### src/rtl/svc_ascii_pkg.sv
// svc_ascii_pkg: shared ASCII control-character constants and classifiers
package svc_ascii_pkg;

    localparam logic [7:0] ASCII_BS  = 8'h08;
    localparam logic [7:0] ASCII_LF  = 8'h0A;
    localparam logic [7:0] ASCII_CR  = 8'h0D;
    localparam logic [7:0] ASCII_DEL = 8'h7F;

    function automatic logic is_term(input logic [7:0] c);
        return c == ASCII_CR || c == ASCII_LF;
    endfunction

    function automatic logic is_erase(input logic [7:0] c);
        return c == ASCII_BS || c == ASCII_DEL;
    endfunction

endpackage

### src/rtl/uart_line_rx_if.sv
// uart_line_rx_if: received-byte strobe in, assembled line with ready handshake out
interface uart_line_rx_if #(
    parameter int MAX_LEN = 128
);

    localparam int MSG_WIDTH = 8*MAX_LEN;
    localparam int LEN_WIDTH = $clog2(MAX_LEN+1);

    logic                 s_valid;
    logic [7:0]           s_char;
    logic                 m_valid;
    logic [MSG_WIDTH-1:0] m_msg;
    logic [LEN_WIDTH-1:0] m_len;
    logic                 m_overflow;
    logic                 m_ready;

    modport slave (
        input  s_valid, s_char, m_ready,
        output m_valid, m_msg, m_len, m_overflow
    );

    modport master (
        output s_valid, s_char, m_ready,
        input  m_valid, m_msg, m_len, m_overflow
    );

endinterface

### src/rtl/uart_line_rx.sv
// uart_line_rx: assembles UART bytes into CR/LF-terminated lines with erase and overflow tracking
module uart_line_rx
    import svc_ascii_pkg::*;
#(
    parameter int MAX_LEN = 128
) (
    input logic          clk,
    input logic          rst,
    uart_line_rx_if.slave rx
);

    localparam int MSG_WIDTH = 8*MAX_LEN;
    localparam int LEN_WIDTH = $clog2(MAX_LEN+1);

    typedef enum logic {COLLECT, PENDING} state_e;

    state_e               state_q, state_d;
    logic [MSG_WIDTH-1:0] buf_q, buf_d;
    logic [LEN_WIDTH-1:0] len_q, len_d;
    logic                 ovf_q, ovf_d;
    logic                 loss_q, loss_d;

    logic term, erase, ord, empty, full;

    assign term  = is_term(rx.s_char);
    assign erase = is_erase(rx.s_char);
    assign ord   = rx.s_valid && !term && !erase;
    assign empty = len_q == '0;
    assign full  = len_q == LEN_WIDTH'(MAX_LEN);

    always_comb begin
        state_d = state_q;
        buf_d   = buf_q;
        len_d   = len_q;
        ovf_d   = ovf_q;
        loss_d  = loss_q;
        if (state_q == COLLECT) begin
            if (rx.s_valid && erase && !empty) begin
                buf_d = buf_q >> 8;
                len_d = len_q - LEN_WIDTH'(1);
            end else if (rx.s_valid && term && !empty) begin
                state_d = PENDING;
            end else if (ord && full) begin
                ovf_d = 1'b1;
            end else if (ord) begin
                buf_d = (buf_q << 8) | MSG_WIDTH'(rx.s_char);
                len_d = len_q + LEN_WIDTH'(1);
            end
        end else if (rx.m_ready) begin
            // a byte arriving with the handshake seeds the next line
            state_d = COLLECT;
            buf_d   = ord ? MSG_WIDTH'(rx.s_char) : '0;
            len_d   = ord ? LEN_WIDTH'(1) : '0;
            ovf_d   = loss_q;
            loss_d  = 1'b0;
        end else if (rx.s_valid) begin
            loss_d = 1'b1;
        end
    end

    always_ff @(posedge clk) begin
        if (rst) begin
            state_q <= COLLECT;
            buf_q   <= '0;
            len_q   <= '0;
            ovf_q   <= 1'b0;
            loss_q  <= 1'b0;
        end else begin
            state_q <= state_d;
            buf_q   <= buf_d;
            len_q   <= len_d;
            ovf_q   <= ovf_d;
            loss_q  <= loss_d;
        end
    end

    assign rx.m_valid    = state_q == PENDING;
    assign rx.m_msg      = buf_q;
    assign rx.m_len      = len_q;
    assign rx.m_overflow = ovf_q;

endmodule

### src/flat_wrapper.sv
// flat-port wrapper written by rule: the top's interface ports become plain ports
module uart_line_rx_flat import svc_ascii_pkg::*;
#(
    parameter int MAX_LEN = 128
)
  (clk, rst, rx_s_valid, rx_s_char, rx_m_ready, rx_m_valid, rx_m_msg, rx_m_len, rx_m_overflow);
  uart_line_rx_if #(.MAX_LEN(MAX_LEN)) rx_i ();
  input logic clk;
  input logic rst;
  input wire logic [$bits(rx_i.s_valid)-1:0] rx_s_valid;
  input wire logic [$bits(rx_i.s_char)-1:0] rx_s_char;
  input wire logic [$bits(rx_i.m_ready)-1:0] rx_m_ready;
  output wire logic [$bits(rx_i.m_valid)-1:0] rx_m_valid;
  output wire logic [$bits(rx_i.m_msg)-1:0] rx_m_msg;
  output wire logic [$bits(rx_i.m_len)-1:0] rx_m_len;
  output wire logic [$bits(rx_i.m_overflow)-1:0] rx_m_overflow;
  assign rx_i.s_valid = rx_s_valid;
  assign rx_i.s_char = rx_s_char;
  assign rx_i.m_ready = rx_m_ready;
  assign rx_m_valid = rx_i.m_valid;
  assign rx_m_msg = rx_i.m_msg;
  assign rx_m_len = rx_i.m_len;
  assign rx_m_overflow = rx_i.m_overflow;
  uart_line_rx #(.MAX_LEN(MAX_LEN)) u_core (.clk(clk), .rst(rst), .rx(rx_i));
endmodule
### config.mk
export PLATFORM = asap7
export DESIGN_NAME = uart_line_rx_flat
export DESIGN_NICKNAME = d
export VERILOG_FILES = /design/src/rtl/svc_ascii_pkg.sv /design/src/rtl/uart_line_rx_if.sv /design/src/rtl/uart_line_rx.sv /design/src/flat_wrapper.sv
export SDC_FILE = /design/constraint.sdc
export NUM_CORES = 2
export LEC_CHECK = 0
export BUFFER_PORTS_ARGS = -buffer_cell BUFx2_ASAP7_75t_R
export CORE_ASPECT_RATIO = 0.8
export CORE_MARGIN = 1.2
export CORE_UTILIZATION = 25
export CORNER = BC
export DETAILED_ROUTE_END_ITERATION = 8
export PLACE_DENSITY = 0.53
export REMOVE_ABC_BUFFERS = 1
export SLEW_MARGIN = 25
export SYNTH_ARGS = -nofsm -noshare
export SYNTH_HDL_FRONTEND = slang
export SYNTH_SLANG_ARGS = --single-unit
### constraint.sdc
# times in ps, capacitances in fF
create_clock -name clk -period 355 [get_ports clk]
set_input_delay 35.5 -clock clk [delete_from_list [all_inputs] [get_ports clk]]
set_output_delay 35.5 -clock clk [all_outputs]
set_load 2 [all_outputs]
# After elaboration in Yosys (flattened, before gate mapping)
# Cells that the tools add are included.
# word_totals
register_bits,1035
input_bits,12
out_inout_bits,1034
wordCells,62
# classes
n_addsub,2
eq_ne,10
n_mux,25
bitwise,1
reduce_logical,19
# ops
operator,count
1024-bit two-way mux,6
1024-bit by 8-bit OR with 1024-bit output,1
8-bit two-way mux,7
8-bit by 4-bit == test with 1-bit output (second input constant),3
1-bit two-way mux,12
8-bit by 1-bit adder with 8-bit output (second input constant),1
8-bit by 7-bit == test with 1-bit output (second input constant),1
8-bit == test (second input constant),1
8-bit zero test,1
4-bit AND reduction,2
8-bit by 1-bit subtractor with 8-bit output (second input constant),1
1-bit logical AND,7
3-bit by 1-bit inequality test with 1-bit output (second input constant),2
2-bit by 1-bit inequality test with 1-bit output (second input constant),2
2-bit nonzero test,2
1-bit zero test,3
3-bit nonzero test,1
1-bit logical OR,2
2-bit inequality test (second input constant),1
2-bit AND reduction,1

# Longest topological paths before layout
# depth
ltp_word,10
ltp_mapped,11
ltp_nobuf,7

# Worst setup path after synthesis
# No wires, ideal clock.
# synth_timing
path_kind,reg2reg
from,reg u_core.len_q[1] (netlist: u_core.rx.m_len[1])
to,reg u_core.buf_q[981] (netlist: u_core.rx.m_msg[981])
setup_ps,15.0
arrival_ps,251.4
required_time_ps,340.0
setup_slack_ps,88.6
path_stages_with_launch,12
n_path_buf,5
period_less_slack_ps,266.4
cell_sequence,DFFHQNx1 -> AND4x1 -> BUFx3 -> NAND2x1 -> OA211x2 -> BUFx2 -> BUFx3 -> BUFx3 -> BUFx2 -> NAND2x1 -> AO32x1 -> AND2x2
# synth_via
elab_chain_len,5
elab_cells_between_ends,12
cone_classes,eq/ne: 3; mux: 2; reduce/logical: 7
# synth_rtl
item,line_no,source
from (decl),uart_line_rx.sv:19,"logic [LEN_WIDTH-1:0] len_q, len_d;"
from (signal assigned),uart_line_rx.sv:71,len_q <= len_d;
8-bit zero test,uart_line_rx.sv:28,assign empty = len_q == '0;
1-bit zero test,"uart_line_rx.sv:38, uart_line_rx.sv:41",
1-bit logical AND (on tied branches),"uart_line_rx.sv:41, uart_line_rx.sv:38",
"3-bit by 1-bit inequality test with 1-bit output (no line), or another cell as far along",--,
4-bit AND reduction (no line) or 1024-bit two-way mux (tied branches),--,
to (signal assigned),uart_line_rx.sv:70,buf_q <= buf_d;
to (decl),uart_line_rx.sv:18,"logic [MSG_WIDTH-1:0] buf_q, buf_d;"
# Several ways; a longest one is shown, not always the timed one.
# A chain may end at the register's enable or synchronous reset.

# Final worst setup path
# layout_timing
from,reg u_core.len_q[1] (netlist: u_core.rx.m_len[1])
to,reg u_core.buf_q[252] (netlist: u_core.rx.m_msg[252])
# Same word-level chain as after synthesis.

==> results.txt <==
* Biggest area consumer among synthesized cells: DFFHQNx1_ASAP7_75t_R
- Clk_skew: roughly 13 ps
- Entering global routing, the biggest net connects roughly 160 pins.
- Height of the die: 52.9 µm
* Fin Setup TNS: -47.7 ps
- The critical path is of the flop to flop type.
- The number of buffers and inverters on the critical path is 2.
- Summing all multi-input logic gate instances after layout gives ~400 µm².
* Most common library cells after synthesis: 1,985 x NAND2x1_ASAP7_75t_R, 1,043 x INVx1_ASAP7_75t_R, 1,035 x DFFHQNx1_ASAP7_75t_R
- After the last flow step, the layout net total stands at around 7,600.
- Along the worst path, the maximum fanout reaches between 60 and 70.
- Initial cell density of the core: about a quarter
- The synthesized netlist devotes 33.9% of its cell area to simple gates.
- Areal power density over the cells: 10,100 nW/µm²
* Critical-path top delay cell: DFFHQNx1_ASAP7_75t_R
* Synth-to-layout area growth: 13.1%
- Clock period minus final worst setup slack: approximately 360 ps
- TritonCTS clock tree: built
* WL/cell: about 3.0 µm
* Max-capacitance violation count: 0
* VDD IR-drop max: between 5 and 6 mV
- Most frequent cell after synthesis: NAND2x1_ASAP7_75t_R
* Crit path arrival time: about 430 ps
- In this run the static leakage power is between 600 and 700 nW.
- Leftover overflow at the end of global routing: 0
- In this design, the largest share of critical-path delay is due to simple AND/OR/NAND/NOR gates.
- By area, the combinational part of the netlist is dominated by simple AND/OR/NAND/NOR gates.
- After layout, the design draws a total of just over 9 mW.
- Slew margin rel.: a little over a third
- In this run, the number of DRC markers left after iteration 0 of detailed routing was 1,450.
- Floorplan row count: 186
* DR vias/cell: between 7 and 8
- Register area: 302 µm²
* Boundary pin count: between 1,000 and 1,500
* Max-slew violation count: 0
- Number of global-route vias before repair: between 50,000 and 60,000
- Of the total synthesized cell area, the portion taken by full adders, half adders and majority gates is 0%.
- Period Utilization, post-route: 102%
* Area of the die: about 3500 µm²
- The synthesized netlist devotes 16.1% of its cell area to compound gates.
- In the global route stage, overall resource usage came out at a little over 8%.
- OpenSTA, run right after detailed placement, puts the worst setup slack at around 23 ps.
* Number of routed nets with antenna violations: 0
* Share of async-settable or async-resettable flops after synthesis: 0%
- Slowest Stage Delay on Critical Path: 50 ps
- Number of levels in the clock H-tree: 2
- Counting flops and latches in the post-synthesis netlist gives 1,035.
- Of the cells placed in the final design, the portion with a size suffix greater than 1 is around a third.
- Hold Violations, Final: 0
- Endpoints failing setup: 24
* Placeable Area: 3170 µm²
* Worst min-delay path category: primary input to flop
- The cell area that synthesis handed to floorplanning was between 700 and 800 µm².
- Clock latency on the worst-skew pair: roughly 86 ps
* CTS sink cnt: just over 1,000
* Ys Warns: 1
* Vias: around 63,000
* TritonRoute pass-1 iters: 5
- Measured along the x axis, the die boundary spans 65.5 µm.
- After clock tree synthesis, the clock-pin slew on the worst setup and hold paths is 18 ps.
- Hpwl dp: between 15,000 and 20,000 µm
- In the routed design, unresolved DRC markers number 0.
- Each instance of the synthesized netlist takes up on average approximately 0.12 µm².
- The tree is rooted in a BUFx16f_ASAP7_75t_R.
- STA classifies the critical path startpoint as a flop.
* Unique cell type count in the Yosys netlist: 33
- TritonCTS buffer count: 56
- Post-Synthesis Cells: slightly below 7,000
- Achievable Freq: around 2800 MHz
- Wires add up to approximately 25,000 µm.
* Chain of cells forming the critical path: AND4x2 -> AO21x1 -> AO211x2 -> BUFx6f -> BUFx24 -> NAND2x1 -> AO32x1 -> AND2x2
- Final weighted congestion in routability-driven placement: just under 0.6
- Largest cells by area after synthesis: DFFHQNx1_ASAP7_75t_R 38%, NAND2x1_ASAP7_75t_R 22%, AO32x1_ASAP7_75t_R 14%
- The repair_antennas step left the layout with diodes totalling 0.
- Critical Path Sink Type: flop
- The checks that failed: negative setup slack.
- On the final layout, the worst hold slack is about 23 ps.
- Port buffer count: around 1,000
* Sequential cell area fraction in the yosys report: between 30% and 40%
- No sink is reached through more buffers than the 3 on the longest clock path.
- RSZ-0062 raised after global routing: no
- The run finished, with violations left.
- Of the post-synthesis cell area, the dominant cell type holds a little under two fifths.
- For the pin with the worst max-slew slack, the measured transition is 205 ps.
* Synth Flop Type: DFFHQNx1_ASAP7_75t_R
- The number of setup buffers added after CTS is 0.
- PnR worst setup slack: -6.27 ps
- For the worst setup path, the data required time is around 420 ps.
* Count of fill cells added during filler insertion: 14,254
- Xor/xnor cell area share of the yosys netlist: 0.0402%
- The first global-routing pass estimated about 35,000 µm of wire.
==> state kept, by name, indices dropped and copies added (netlist names) <==
name                  flops
u_core.loss_q             1
u_core.rx.m_len           8
u_core.rx.m_msg        1024
u_core.rx.m_overflow      1
u_core.rx.m_valid         1
==> where the power goes <==
part / internal (mW) / switching [mW]
sequential: 4.42 / 0.0185
combinational: 0.159 / 0.322
clock: 2.45 / 1.71
total: 7.03 / 2.05
==> metal layers <==
layer,wire [µm],part of all wire (%),global-route usage [%]
M5,1550,6.2,2.84
M3,11800,47,16.4
M7,0,0,0
M4,2730,11,3.35
M2,8790,35,17.2
M6,18,0.072,0.0355
==> placed cells by master, fill, tap and decap left out, drive strengths merged <==
cell        n
AND3       25
AOI211      2
NAND3       4
OR2        37
BUF      1396
OR4         2
OR5         1
AND4        9
OA21       23
XNOR2       2
NOR3        2
AO21       10
OR3        11
AO221       2
OAI21       1
AO211       1
AOI21       5
OA31        1
AND2      996
OA211      74
INV      1056
NOR2        5
AO32      985
NAND2    1985
AO22        1
CKINVDC     1
DFFHQN   1035
==> worst min-delay path, cell delays in order <==
cell and delay [ps]:
BUFx2_ASAP7_75t_R 12, BUFx2_ASAP7_75t_R 16, BUFx2_ASAP7_75t_R 14, AND3x1_ASAP7_75t_R 17, OA21x2_ASAP7_75t_R 19
==> per-stage QoR <==
stage               area [µm²]  cells  util [%]
detailed placement         868   8093      27.4
finish                     901   8232      28.5
global placement           868   8093      27.4
global route               901   8232      28.5
CTS                        901   8232      28.5
floorplan                  746   6262         -
==> cell type report <==
type | instances | area share (%)
repair buffers | 1309 | 12.0
well taps | 560 | 1.81
flip-flops and latches | 1035 | 33.5
clock inverters | 14 | 0.178
inverters | 1043 | 5.07
clock buffers | 87 | 3.22
multi-input cells | 4184 | 44.3
==> final timing paths <==
kind	to	startpoint	slack [ps]	depth (start not counted)
max reg2reg	u_core.rx.m_msg[252]	u_core.rx.m_len[1]	-6	8
max	u_core.rx.m_msg[252]	u_core.rx.m_len[1]	-6	8
min	u_core.rx.m_msg[1]	rx_s_char[1]	23	5
min reg2reg	u_core.rx.m_msg[843]	u_core.rx.m_msg[835]	55	3
==> logic make-up after synthesis <==
kind of cell	Yosys count
xor+xnor	2
compound gates	1105
simple gates	3077
flops	1035
buf+inv	1621
==> repair_timing <==
action / 4_1_cts / 5_1_grt
hold buffers: 38 / 0
gates resized for setup: 0 / 1
endpoints found under the setup margin: 0 / 96
hold endpoints to repair: 13 / 0
Note: power is estimated with default switching activity, not from simulation.
